File: src/rtl/contador_ocupacion_pkg.sv
// contador_ocupacion_pkg
// Shared constants and types for the parking occupancy counter.
//   CAPACIDAD_DEF / W_DEF : default capacity and count width.
//   upd_e                 : kind of update applied in a cycle (also used
//                           by the display controller).
//   clasificar()          : maps the detected edges and current flags to upd_e.
package contador_ocupacion_pkg;

  localparam int CAPACIDAD_DEF = 99;
  localparam int W_DEF         = 7;

  typedef enum logic [2:0] {
    NADA    = 3'd0,
    INC     = 3'd1,
    DEC     = 3'd2,
    ERR_INC = 3'd3,
    ERR_DEC = 3'd4
  } upd_e;

  // Simultaneous entry and exit cancel out; the registered flags stand in
  // for the count comparisons because they always track cuenta.
  function automatic upd_e clasificar(input logic inc, input logic dec,
                                      input logic lleno, input logic vacio);
    if (inc && !dec)      return lleno ? ERR_INC : INC;
    else if (dec && !inc) return vacio ? ERR_DEC : DEC;
    else                  return NADA;
  endfunction

endpackage

File: src/rtl/contador_ocupacion_detector_flanco.sv
// detector_flanco
// Single-bit rising-edge detector, synchronous active-low reset.
//   clk    : clock
//   rst    : synchronous reset, active low
//   d      : input level
//   flanco : high in the cycle d is high and was low on the previous edge
// The delay register clears on reset, so a level already high when reset
// releases is reported as one edge.
module detector_flanco (
  input  logic clk,
  input  logic rst,
  input  logic d,
  output logic flanco
);

  logic d_q;

  always_ff @(posedge clk) begin
    if (!rst) d_q <= 1'b0;
    else      d_q <= d;
  end

  assign flanco = d & ~d_q;

endmodule

File: src/rtl/contador_ocupacion.sv
// contador_ocupacion
// Saturating vehicle occupancy counter with full/empty/sticky-error flags.
//   clk      : clock, rising edge
//   rst      : synchronous reset, active low
//   sumar    : vehicle-in pulse (rising edge counted)
//   restar   : vehicle-out pulse (rising edge counted)
//   err_clr  : clears the sticky error flag (a new violation wins)
//   cuenta   : occupancy 0..CAPACIDAD
//   lleno    : cuenta == CAPACIDAD
//   vacio    : cuenta == 0
//   error    : sticky, increment at full or decrement at empty
//   bcd_dec, bcd_uni : tens/units digits of cuenta, only when the macro
//                      CONTADOR_BCD_EN is defined
// Parameters: CAPACIDAD in 1..99, W with 2**W > CAPACIDAD.
module contador_ocupacion
  import contador_ocupacion_pkg::*;
#(
  parameter int CAPACIDAD = CAPACIDAD_DEF,
  parameter int W         = W_DEF
) (
  input  logic         clk,
  input  logic         rst,
  input  logic         sumar,
  input  logic         restar,
  input  logic         err_clr,
  output logic [W-1:0] cuenta,
  output logic         lleno,
  output logic         vacio,
  output logic         error
`ifdef CONTADOR_BCD_EN
  ,
  output logic [3:0]   bcd_dec,
  output logic [3:0]   bcd_uni
`endif
);

  localparam logic [W-1:0] CAP_W = W'(CAPACIDAD);

  logic inc, dec;

  detector_flanco u_det_sumar (
    .clk    (clk),
    .rst    (rst),
    .d      (sumar),
    .flanco (inc)
  );

  detector_flanco u_det_restar (
    .clk    (clk),
    .rst    (rst),
    .d      (restar),
    .flanco (dec)
  );

  upd_e         kind;
  logic [W-1:0] cuenta_nxt;

  always_comb begin
    kind       = clasificar(inc, dec, lleno, vacio);
    cuenta_nxt = cuenta;
    case (kind)
      INC:     cuenta_nxt = cuenta + W'(1);
      DEC:     cuenta_nxt = cuenta - W'(1);
      default: cuenta_nxt = cuenta;
    endcase
  end

  // Flags are derived from cuenta_nxt so they land in the same cycle as
  // the count they describe.
  always_ff @(posedge clk) begin
    if (!rst) begin
      cuenta <= '0;
      lleno  <= 1'b0;
      vacio  <= 1'b1;
      error  <= 1'b0;
    end else begin
      cuenta <= cuenta_nxt;
      lleno  <= (cuenta_nxt == CAP_W);
      vacio  <= (cuenta_nxt == '0);
      if (kind == ERR_INC || kind == ERR_DEC) error <= 1'b1;
      else if (err_clr)                       error <= 1'b0;
    end
  end

`ifdef CONTADOR_BCD_EN
  // Decimal digits kept in lockstep with cuenta; CAPACIDAD <= 99 keeps the
  // tens digit within 0..9.
  always_ff @(posedge clk) begin
    if (!rst) begin
      bcd_dec <= 4'd0;
      bcd_uni <= 4'd0;
    end else begin
      case (kind)
        INC: begin
          if (bcd_uni == 4'd9) begin
            bcd_uni <= 4'd0;
            bcd_dec <= bcd_dec + 4'd1;
          end else begin
            bcd_uni <= bcd_uni + 4'd1;
          end
        end
        DEC: begin
          if (bcd_uni == 4'd0) begin
            bcd_uni <= 4'd9;
            bcd_dec <= bcd_dec - 4'd1;
          end else begin
            bcd_uni <= bcd_uni - 4'd1;
          end
        end
        default: ;
      endcase
    end
  end
`endif

endmodule

File: config.mk
export PLATFORM = ihp-sg13g2
export DESIGN_NAME = contador_ocupacion
export DESIGN_NICKNAME = d
export VERILOG_FILES = /design/src/rtl/contador_ocupacion_pkg.sv /design/src/rtl/contador_ocupacion_detector_flanco.sv /design/src/rtl/contador_ocupacion.sv
export SDC_FILE = /design/constraint.sdc
export NUM_CORES = 1
export LEC_CHECK = 0
export BUFFER_PORTS_ARGS = -buffer_cell sg13g2_buf_2
export CELL_PAD_IN_SITES_DETAIL_PLACEMENT = 1
export CELL_PAD_IN_SITES_GLOBAL_PLACEMENT = 1
export CORE_AREA = 20 20 83 86
export CTS_CLUSTER_SIZE = 5
export DETAILED_ROUTE_END_ITERATION = 10
export DIE_AREA = 0 0 103 106
export PLACE_DENSITY_LB_ADDON = 0.3
export SLEW_MARGIN = 0
export SYNTH_ARGS = -nofsm -noshare
export SYNTH_HDL_FRONTEND = slang
export SYNTH_SLANG_ARGS = --single-unit
File: constraint.sdc
create_clock -name clk -period 2.3 [get_ports clk]
set_input_delay 0.345 -clock clk [delete_from_list [all_inputs] [get_ports clk]]
set_output_delay 0.345 -clock clk [all_outputs]
set_load 0.1 [all_outputs]
; Word-level counts from Yosys, hierarchy flattened
; Cells that the tools add are included.
[op_classes]
add_sub_neg = 2
n_eq_ne = 5
mux = 7
bitwise = 4
reduce_logical = 7
[ops]
columns = operator, n
row1 = 7-bit one-hot mux with 2 select lines, 1
row2 = 3-bit 2-to-1 mux, 3
row3 = "7-bit by 1-bit adder with 7-bit output, second input constant", 1
row4 = "7-bit == test, second input constant", 1
row5 = 7-bit logical NOT, 1
row6 = "7-bit by 1-bit subtractor with 7-bit output, second input constant", 1
row7 = "3-bit by 2-bit == test with 1-bit output, second input constant", 2
row8 = "3-bit by 1-bit == test with 1-bit output, second input constant", 1
row9 = "3-bit == test, second input constant", 1
row10 = 1-bit AND, 2
row11 = 1-bit logical AND, 2
row12 = 1-bit logical NOT, 2
row13 = 1-bit 2-to-1 mux, 2
row14 = 2-bit 2-to-1 mux, 1
row15 = 1-bit NOT, 2
row16 = 2-bit nonzero test, 1
row17 = 1-bit logical OR, 1
[totals]
register_bits = 12
inputBits = 5
output_inout_bits = 10
wordCells = 31

; Depth between registers and ports, before layout
; Gate-level depths: netlist (run 1).
[depth]
ltp_word = 9
ltp_mapped = 7
ltp_nobuf = 6

; Cells and area by module
; From an unflattened synthesis (run 1), not the netlist that was laid out.
[unflattened]
cells_unflattened = 98
area_unflattened_um2 = 1476.8
[modules_own_cells]
columns = mod, instances, cells_per_inst, area_per_inst_um2, seq_area_each_um2
row1 = contador_ocupacion, 1, 90, 1320.7, 489.9
row2 = detector_flanco, 2, 4, 78.0, 49.0

; Worst setup path before layout (run 1)
; Ideal clock, no wire load.
[synth_path]
path_kind = reg2reg
start = register cuenta[0]
end = register vacio
setup_ns = 0.121
arrival_ns = 1.341
t_required_ns = 2.179
slack_ns = 0.837
stages_incl_launch_ff = 8
n_path_buf = 1
cell_sequence = dfrbpq_1 -> buf_8 -> nand3b_1 -> nor3_1 -> a21oi_2 -> a221oi_1 -> or2_1 -> o21ai_1
[synth_between]
elab_chain_len = 3
word_cells_on_any_way = 4
[synth_rtl]
columns = element, line_no
row1 = from (decl), contador_ocupacion.sv:26  ; output logic [W-1:0] cuenta,
row2 = from (signal assigned), contador_ocupacion.sv:77  ; cuenta <= cuenta_nxt;
row3 = 7-bit by 1-bit subtractor with 7-bit output or 7-bit by 1-bit adder with 7-bit output (tied branches), "contador_ocupacion.sv:63, contador_ocupacion.sv:62"
row4 = 7-bit one-hot mux with 2 select lines *, contador_ocupacion.sv:61  ; case (kind)
row5 = 7-bit logical NOT *, contador_ocupacion.sv:79  ; vacio <= (cuenta_nxt == '0);
row6 = to (signal assigned), contador_ocupacion.sv:79
row7 = to (decl), contador_ocupacion.sv:28  ; output logic vacio,
; Mark *: on every way between the ends. The rest lies on a longest branch, timed or not.
; A chain may end at the register's enable or synchronous reset.

; Worst setup path after layout (run 1)
[layout_path]
start = input port restar
end = register lleno
[layout_between]
elab_chain_len = 7
word_cells_on_any_way = 10
[layout_rtl]
columns = element, line_no
row1 = from (decl), contador_ocupacion.sv:24  ; input logic restar,
row2 = 1-bit AND *, contador_ocupacion_detector_flanco.sv:23  ; assign flanco = d & ~d_q;
row3 = 1-bit logical AND or 1-bit logical NOT (tied branches), "contador_ocupacion_pkg.sv:25, contador_ocupacion_pkg.sv:24"
row4 = 3-bit 2-to-1 mux or 1-bit logical AND (tied branches), "contador_ocupacion_pkg.sv:25, contador_ocupacion_pkg.sv:24"
row5 = 3-bit 2-to-1 mux *, contador_ocupacion_pkg.sv:24  ; if (inc && !dec) return lleno ? ERR_INC : INC;
row6 = 3-bit by 2-bit == test with 1-bit output or 3-bit by 1-bit == test with 1-bit output (tied branches), contador_ocupacion.sv:61
row7 = 7-bit one-hot mux with 2 select lines *, contador_ocupacion.sv:61
row8 = 7-bit == test *, contador_ocupacion.sv:78  ; lleno <= (cuenta_nxt == CAP_W);
row9 = to (signal assigned), contador_ocupacion.sv:78
row10 = to (decl), contador_ocupacion.sv:27  ; output logic lleno,
; Marked as above.

==> results.json, run 1 <==
{
  "clk_pin_slew_ns": 0.07,
  "post_cts_resized": 0,
  "tightest_slew_ns": 0.269,
  "die_h_um": 106,
  "grt_start_max_net_pins": 9,
  "status": "completed",
  "die_x_um": 103,
  "vdd_ir_drop_max_mv": 1.41,
  "fp-row-count": 16,
  "worstPathCellList": "buf_2 > nor2b_2 > buf_1 > and3_2 > a22oi_1 > xnor2_1 > nand2_1 > nor4_1",
  "postCtsHoldBufs": 0,
  "port_buffers": 14,
  "synth_flop_cell": "dfrbpq_1",
  "grt_pass1_vias": 640,
  "slowest_stage": "and3_2",
  "fin_area_mm2": 0.00151,
  "rrSetupSlack_ns": 1.00,
  "rsz0062_at_grt": "no",
  "leakagePower_nw": 136,
  "power.internal_mw": 0.378,
  "avgSynthCellArea_um2": 16.3,
  "gr-total-overflow": 0,
  "synthCells": 78,
  "diodes": 0,
  "ys_seq_elements": 12,
  "syn_area_mm2": 0.00127,
  "drive_gt1_frac": 0.193,
  "yosysUniqueCellTypes": 27,
  "fin_hold_ws_ns": 0.322,
  "place_congestion": 0.473,
  "p_seq_frac": 0.579,
  "clkLatencyLatePin_ns": 0.17,
  "crit_required_ns": 2.33,
  "fmax_ghz": 0.763,
  "io_pins": 15,
  "drt-vias-per-instance": 5.63,
  "ys_seq_area_frac": 0.464,
  "grt_pass1_wl_um": 3820,
  "cts_buffers": 3,
  "post-route-util": 0.400,
  "cts_sinks": 12,
  "drtAntennaViolNets": 0,
  "final.min_clock_period_ns": 1.31,
  "initial_core_util": 0.336,
  "critPathLaunchType": "input pin",
  "power_density_mw_per_mm2": 364,
  "skew_ns": 0.00528,
  "num_vias": 614,
  "ys_warn_count": 1,
  "drt_pass1_iterations": 4,
  "taps": 0,
  "endpoint_kind": "flip-flop",
  "clockBufferDepth": 2,
  "postCtsSetupRepairBufs": 0,
  "nets": 116,
  "grt_usage": 0.0324,
  "critical_path_arrival_ns": 1.34,
  "crit_fanout": 7,
  "setup.worst_path.class": "in2reg",
  "p_sw_frac": 0.311,
  "hp-class": "in2reg",
  "crit_buf_inv": 2,
  "wl_um": 2370,
  "wire_per_inst_um": 21.8,
  "post-route-period-util": 0.570,
  "maxSlewHeadroom": 0.893,
  "post-dp-hpwl_um": 1880,
  "switchingPower_mw": 0.171,
  "drc": 0,
  "fin_setup_tns_ns": 0,
  "metal3WireLength_um": 1110,
  "drtIter0Drc": 91,
  "dpl-instance-area_mm2": 0.00148,
  "core-area_mm2": 0.00377,
  "pwr-share-comb": 0.291,
  "cpLargestDelayFamily": "simple AND/OR/NAND/NOR gates",
  "cts_tree": "built",
  "slew_viol_final": 0,
  "power_mw": 0.549,
  "setup_viol": 0,
  "antenna_found_initial": 0,
  "wl_metal2_um": 1210,
  "power_frac_clock": 0.130,
  "dieArea_mm2": 0.0109,
  "worst_path_largest_cell_delay_ns": 0.22,
  "htree_levels": 1,
  "area_growth_pct": 18.9,
  "metal4_wirelength_um": 53,
  "cap_violations": 0,
  "drv_fanout": 0,
  "finalHoldViolations": 0,
  "cts_root_buf": "buf_2"
}
[placed cells by master (no fill, tap or decap), types with 2 or more instances in the layout]
cell      instances
inv_1             5
nor3_1            4
nor4_1            3
and2_1            6
a221oi_1          2
buf_1             4
nand2_1           2
xor2_1            4
tiehi            12
buf_2            17
a22oi_1           5
nand3_1           3
or4_1             2
xnor2_1           3
dfrbpq_1         12
a21oi_1           3
nor2_1           11
[worst reg2reg max path: stages, from the launching register on]
cell and delay [ns]:
dfrbpq_1 0.18, nand2b_2 0.11, buf_1 0.13, nor4_1 0.25, a22oi_1 0.13, xnor2_1 0.11, nand2_1 0.10, nor4_1 0.15
[power by group through the flow]
stage	logic (mW)	registers, mW	clock network [mW]
after floorplan	0.0690	0.386	0
after global placement	0.160	0.324	0
after detailed placement	0.160	0.324	0
after CTS	0.161	0.317	0.0779
after global routing	0.174	0.319	0.0824
final	0.160	0.318	0.0711
[layout make-up]
class	instances	area, um^2
multi-input combinational	59	622
tie	12	87.1
inverter	5	27.2
timing repair buffer	18	156
sequential	12	588
fill	290	2270
clock buffer	3	27.2
[through the flow]
stage                     cells  setup slack [ns]
final                       109             0.989
after global placement      106             0.830
after CTS                   109             0.993
after detailed placement    106             0.805
after floorplan              89             0.837
after global routing        109             0.860
[registers in the layout, summed over array words and instances (netlist names)]
signal	cells
error	1
vacio	1
u_det_restar.d_q	1
lleno	1
u_det_sumar.d_q	1
cuenta	7
[final timing paths]
kind	start	endpoint	depth (start not counted)
hold reg to reg	vacio	error	2
setup / recovery	restar	lleno	8
hold / removal	rst	vacio	2
setup reg to reg	u_det_sumar.d_q	lleno	7
[routing by layer]
metal   GRT usage  part of all wire
Metal2     0.0846              0.51
Metal3     0.0500              0.47
Metal4          0             0.022
Metal5          0                 0
[cell usage after synthesis (2+ instances only)]
cell type,count,area share
a21oi_1,3,0.021
a221oi_1,2,0.023
a22oi_1,5,0.043
and2_1,6,0.043
dfrbpq_1,12,0.46
inv_1,5,0.021
nand2_1,2,0.011
nand3_1,3,0.021
nor2_1,11,0.063
nor3_1,4,0.029
nor4_1,3,0.026
or4_1,2,0.023
xnor2_1,3,0.034
xor2_1,4,0.046
[logic make-up after synthesis]
family,Yosys count,share of synthesized area
other cells,1,0.00572
simple gates,39,0.290
flops,12,0.464
xor+xnor,7,0.0801
compound gates,12,0.106
mux,1,0.0143
buf+inv,6,0.0401
Power figures use the tool's default switching activity.
==> inputs of run 2 (changes only) <==
==> constraint.sdc (replaced) <==
create_clock -name clk -period 1.27 [get_ports clk]
set_input_delay 0.1905 -clock clk [delete_from_list [all_inputs] [get_ports clk]]
set_output_delay 0.1905 -clock clk [all_outputs]
set_load 0.1 [all_outputs]
==> run 2 against run 1 <==
Net effect: via count increased by 7.8%; clock power is 98% higher; worst setup slack worse by 0.91 ns; critical path type is now reg2reg.
==> results.json, run 2 (synthesized netlist as in run 1, its figures left out) <==
{
  "metal4_wirelength_um": 39,
  "crit_required_ns": 1.32,
  "fin_hold_ws_ns": 0.168,
  "cts_sinks": 12,
  "drtIter0Drc": 110,
  "wl_um": 2780,
  "slew_viol_final": 0,
  "endpoint_kind": "flip-flop",
  "post-route-util": 0.440,
  "regMostFlops": "cuenta",
  "cap_violations": 0,
  "leakagePower_nw": 128,
  "metal3WireLength_um": 1190,
  "drive_gt1_frac": 0.260,
  "postCtsHoldBufs": 0,
  "final_cell_mix": "buf_1 (18), buf_2 (17), tiehi (12), nor2_1 (11)",
  "wire_per_inst_um": 22.6,
  "crit_fanout": 7,
  "setup_viol": 0,
  "clkLatencyLatePin_ns": 0.17,
  "grt_usage": 0.0344,
  "gr-total-overflow": 0,
  "vdd_ir_drop_max_mv": 3.26,
  "cts_buffers": 3,
  "cts_tree": "built",
  "core-area_mm2": 0.00377,
  "maxSlewHeadroom": 0.905,
  "layout.cells.non_filler": 123,
  "tightest_slew_ns": 0.239,
  "post-route-period-util": 0.934,
  "io_pins": 15,
  "critPathLaunchType": "flip-flop",
  "regArea_um2": 599,
  "fp-row-count": 16,
  "critical_path_arrival_ns": 1.24,
  "drc": 0,
  "die_h_um": 106,
  "fmax_ghz": 0.843,
  "power.internal_mw": 0.709,
  "grt_pass1_wl_um": 4090,
  "num_vias": 662,
  "port_buffers": 14,
  "initial_core_util": 0.336,
  "largest_register_ffs": 7,
  "drt_pass1_iterations": 4,
  "power_density_mw_per_mm2": 625,
  "grt_pass1_vias": 680,
  "reg2reg_from": "cuenta[2]",
  "p_seq_frac": 0.561,
  "post-dp-hpwl_um": 2010,
  "diodes": 0,
  "htree_levels": 1,
  "power_frac_clock": 0.135,
  "clk_pin_slew_ns": 0.08,
  "fin_setup_tns_ns": 0,
  "hp-class": "in2reg",
  "clockBufferDepth": 2,
  "skew_ns": 0.00372,
  "die_x_um": 103,
  "whs_path_depth": 2,
  "drt-vias-per-instance": 5.38,
  "mostFrequentLayoutCell": "buf_1",
  "antenna_found_initial": 0,
  "switchingPower_mw": 0.329,
  "grt_start_max_net_pins": 9,
  "place_congestion": 0.473,
  "final.min_clock_period_ns": 1.19,
  "cts_root_buf": "buf_2",
  "place_inst": 107,
  "nets": 129,
  "fillCellCount": 275,
  "drv_fanout": 0,
  "pwr-share-comb": 0.303,
  "multi_input_area_um2": 662,
  "p_sw_frac": 0.317,
  "wl_metal2_um": 1560,
  "setup.worst_path.class": "reg2reg",
  "status": "completed",
  "r2r_cells": 6,
  "drtAntennaViolNets": 0,
  "finalHoldViolations": 0,
  "hold_start": "restar",
  "dieArea_mm2": 0.0109,
  "area_growth_pct": 30.9,
  "taps": 0,
  "critPathLaunch": "cuenta[2]"
}
-- run 2: layer usage --
layer | vias up | share of wire | GRT usage
Metal5 | - | 0 | 0
Metal4 | 0 | 0.014 | 0
Metal3 | 5 | 0.43 | 0.0540
Metal2 | 298 | 0.56 | 0.0887
Metal1 | 359 | - | -
-- run 2: power by group through the flow --
stage | Clock, mW | Sequential, mW | Combinational [mW]
6_report | 0.141 | 0.583 | 0.315
5_1_grt | 0.165 | 0.586 | 0.338
4_1_cts | 0.152 | 0.583 | 0.291
3_5_place_dp | 0 | 0.595 | 0.290
3_3_place_gp | 0 | 0.594 | 0.288
2_1_floorplan | 0 | 0.704 | 0.124
-- run 2: critical path, stage by stage (launching register included) --
cell      delay [ns]
dfrbpq_2        0.24
nand3_1         0.16
or4_1           0.21
a22oi_1         0.12
xnor2_1         0.17
nand2b_1        0.09
o21ai_1         0.08
-- run 2: final cells by class --
type	count	area share
Sequential cell	12	0.361
Timing Repair Buffer	31	0.151
Multi-Input combinational cell	59	0.399
Tie cell	12	0.0525
Clock buffer	4	0.0208
Inverter	5	0.0164
-- run 2: path summary, 6_finish.rpt --
path                 endpoint  slack, ns
max                     vacio       0.08
min          u_det_restar.d_q       0.17
max reg2reg             vacio       0.08
min reg2reg             error       0.33
-- run 2: repair_timing --
action | CTS | global route
resized for setup | 0 | 6
setup buffers | 0 | 12
setup endpoints to repair | 0 | 2
-- run 2: through the flow --
| stage | total power [mW] | worst slack [ns] | cell area [um^2] |
|---|---|---|---|
| floorplan | 0.828 | -0.0328 | 1360 |
| global placement | 0.882 | 0.0336 | 1500 |
| detailed placement | 0.885 | 0.00151 | 1500 |
| CTS | 1.03 | 0.0128 | 1530 |
| global route | 1.09 | -0.0272 | 1660 |
| finish | 1.04 | 0.0838 | 1660 |
==> inputs of run 3 (changes only) <==
--- a/config.mk
+++ b/config.mk
@@ -5,10 +5,12 @@
 export SDC_FILE = /design/constraint.sdc
 export NUM_CORES = 1
 export LEC_CHECK = 0
+export ABC_AREA = 1
 export BUFFER_PORTS_ARGS = -buffer_cell sg13g2_buf_2
 export CELL_PAD_IN_SITES_DETAIL_PLACEMENT = 1
 export CELL_PAD_IN_SITES_GLOBAL_PLACEMENT = 1
 export CORE_AREA = 20 20 83 86
+export CTS_CLUSTER_DIAMETER = 40
 export CTS_CLUSTER_SIZE = 5
 export DETAILED_ROUTE_END_ITERATION = 10
 export DIE_AREA = 0 0 103 106
==> run 3 against run 2 <==
Net effect: the run now ends with setup timing unresolved; worst setup slack worse by 0.17 ns; register-to-register slack worse by 0.17 ns; synthesized area is 15% higher; non-clock buffer count grew 14.
==> results.json, run 3 <==
{
  "ys_seq_elements": 12,
  "avgSynthCellArea_um2": 13.2,
  "drtIter0Drc": 62,
  "area_growth_pct": 37.5,
  "slowest_stage": "dfrbpq_1",
  "dieArea_mm2": 0.0109,
  "endpoint_kind": "flip-flop",
  "setup.worst_path.class": "reg2reg",
  "metal3WireLength_um": 1120,
  "metal4_wirelength_um": 157,
  "regArea_um2": 593,
  "final_cell_mix": "buf_1 (28), buf_2 (19), nand2_2 (17), tiehi (12)",
  "final.min_clock_period_ns": 1.36,
  "yosysUniqueCellTypes": 23,
  "worst_path_largest_cell_delay_ns": 0.20,
  "critical_path_arrival_ns": 1.41,
  "post-route-period-util": 1.07,
  "rsz0062_at_grt": "yes",
  "grt_pass1_wl_um": 5460,
  "io_pins": 15,
  "drt-vias-per-instance": 5.12,
  "cts_sinks": 12,
  "cpLargestDelayFamily": "simple AND/OR/NAND/NOR gates",
  "wl_metal2_um": 2200,
  "clockBufferDepth": 2,
  "taps": 0,
  "crit_required_ns": 1.32,
  "maxSlewHeadroom": 0.910,
  "skew_ns": 0.00941,
  "clk_pin_slew_ns": 0.08,
  "synth_common_cells": "nand2_1 (18), inv_1 (14), dfrbpq_1 (12)",
  "critPathLaunchType": "flip-flop",
  "htree_levels": 1,
  "place_congestion": 0.473,
  "fillCellCount": 289,
  "post-route-util": 0.534,
  "multi_input_area_um2": 804,
  "cts_buffers": 3,
  "antenna_found_initial": 0,
  "grt_usage": 0.0459,
  "largest_register_ffs": 7,
  "synth_top_area_frac": 0.401,
  "ys_seq_area_frac": 0.401,
  "cap_violations": 0,
  "num_vias": 865,
  "ys_warn_count": 1,
  "wl_um": 3470,
  "layout_setup_ws_ns": -0.0860,
  "cts_root_buf": "buf_2",
  "wire_per_inst_um": 20.6,
  "core-area_mm2": 0.00377,
  "drt_pass1_iterations": 4,
  "syn_area_mm2": 0.00146,
  "fmax_ghz": 0.737,
  "violations": "setup timing",
  "synthCells": 111,
  "power_mw": 1.06,
  "die_h_um": 106,
  "nets": 175,
  "yosys.area.top_type": "dfrbpq_1",
  "finalHoldViolations": 0,
  "grt_pass1_vias": 855,
  "vdd_ir_drop_max_mv": 3.72,
  "status": "finished, violations left",
  "synth_flop_cell": "dfrbpq_1",
  "port_buffers": 14,
  "mostFrequentLayoutCell": "buf_1",
  "place_ws_ns": -0.176,
  "cts_tree": "built",
  "crit_fanout": 7,
  "crit_buf_inv": 2,
  "synth.area.top_cells": "dfrbpq_1 (40%), nand2_1 (8.9%), nand2_2 (7.4%), nand3_1 (6.2%), nor2_1 (5.5%)",
  "worstPathCellList": "inv_2 > nand2_2 > nand3_1 > buf_8 > nor2_2 > a21oi_2 > nand2_2 > nand3_1 > nand3_1 > nand3_1 > nand2_2 > nand2_2 > nand2b_1 > nor2_1",
  "setup_viol": 4,
  "gr-total-overflow": 0,
  "fp-row-count": 16,
  "leakagePower_nw": 102,
  "hp-class": "in2reg",
  "slew_viol_final": 0,
  "drtAntennaViolNets": 0,
  "initial_core_util": 0.388,
  "clkLatencyLatePin_ns": 0.18,
  "drive_gt1_frac": 0.361,
  "grt_start_max_net_pins": 8,
  "tightest_slew_ns": 0.225,
  "regMostFlops": "cuenta",
  "diodes": 0,
  "power_density_mw_per_mm2": 527,
  "drv_fanout": 0,
  "synth_most_common_cell": "nand2_1",
  "drc": 0,
  "post-dp-hpwl_um": 2680,
  "die_x_um": 103
}
[run 3: what timing repair did]
item                                    CTS  global route
gates cloned                              0             0
hold buffers                              0             0
pin swaps                                11             2
endpoints found under the setup margin    6             8
gates resized for setup                   8             9
setup buffers                             3             3
[run 3: area by class of cell]
type	instances	share of cell area
tie cells	12	0.0432
inverters	17	0.0532
clock buffers	4	0.0171
repair buffers	45	0.193
flip-flops and latches	12	0.295
multi-input cells	79	0.399
[run 3: stage by stage]
| stage | std cells | hold WS [ns] | area, um^2 | TNS (ns) |
|---|---|---|---|---|
| 2_1_floorplan | 122 | 0.259 | 1560 | -0.143 |
| 3_3_place_gp | 160 | 0.317 | 1870 | -0.322 |
| 3_5_place_dp | 160 | 0.322 | 1870 | -0.684 |
| 4_1_cts | 167 | 0.185 | 1960 | -0.149 |
| 5_1_grt | 169 | 0.192 | 2010 | -0.872 |
| 6_report | 169 | 0.190 | 2010 | -0.185 |
[run 3: worst paths after layout]
path                            cells past startpoint  endpoint  slack (ns)       startpoint
worst max-delay path                               14     lleno       -0.09  u_det_sumar.d_q
worst min-delay path                                2     vacio        0.19              rst
worst max register to register                     14     lleno       -0.09  u_det_sumar.d_q
worst min register to register                      2     error        0.34            lleno
[run 3: logic make-up (layout without fill, tap and decap cells)]
| kind of cell | Yosys count | after routing | synth area share |
|---|---|---|---|
| xor gates and xnor gates | 6 | 6 | 0.0595 |
| AOI/OAI and AO/OA | 9 | 9 | 0.0620 |
| buffers and inverters | 19 | 66 | 0.0892 |
| DFF | 12 | 12 | 0.401 |
| other | 1 | 12 | 0.00496 |
| and+or+nand+nor | 64 | 64 | 0.383 |
[run 3: power by group]
| group | switching [mW] | internal, mW |
|---|---|---|
| Clock | 0.0821 | 0.0562 |
| Sequential | 0.0198 | 0.546 |
| Combinational | 0.233 | 0.123 |
[run 3: routing by layer]
layer   part of all wire  up-vias  global-route usage
Metal1                 -      454                   -
Metal5                 0        -                   0
Metal4             0.045        0                   0
Metal2              0.63      387               0.147
Metal3              0.32       24              0.0517
[run 3: worst reg2reg max path: stages (launching register included)]
cell and delay [ns]:
dfrbpq_1 0.20, inv_2 0.03, nand2_2 0.03, nand3_1 0.11, buf_8 0.12, nor2_2 0.07
a21oi_2 0.04, nand2_2 0.06, nand3_1 0.14, nand3_1 0.08, nand3_1 0.11, nand2_2 0.06
nand2_2 0.06, nand2b_1 0.09, nor2_1 0.05
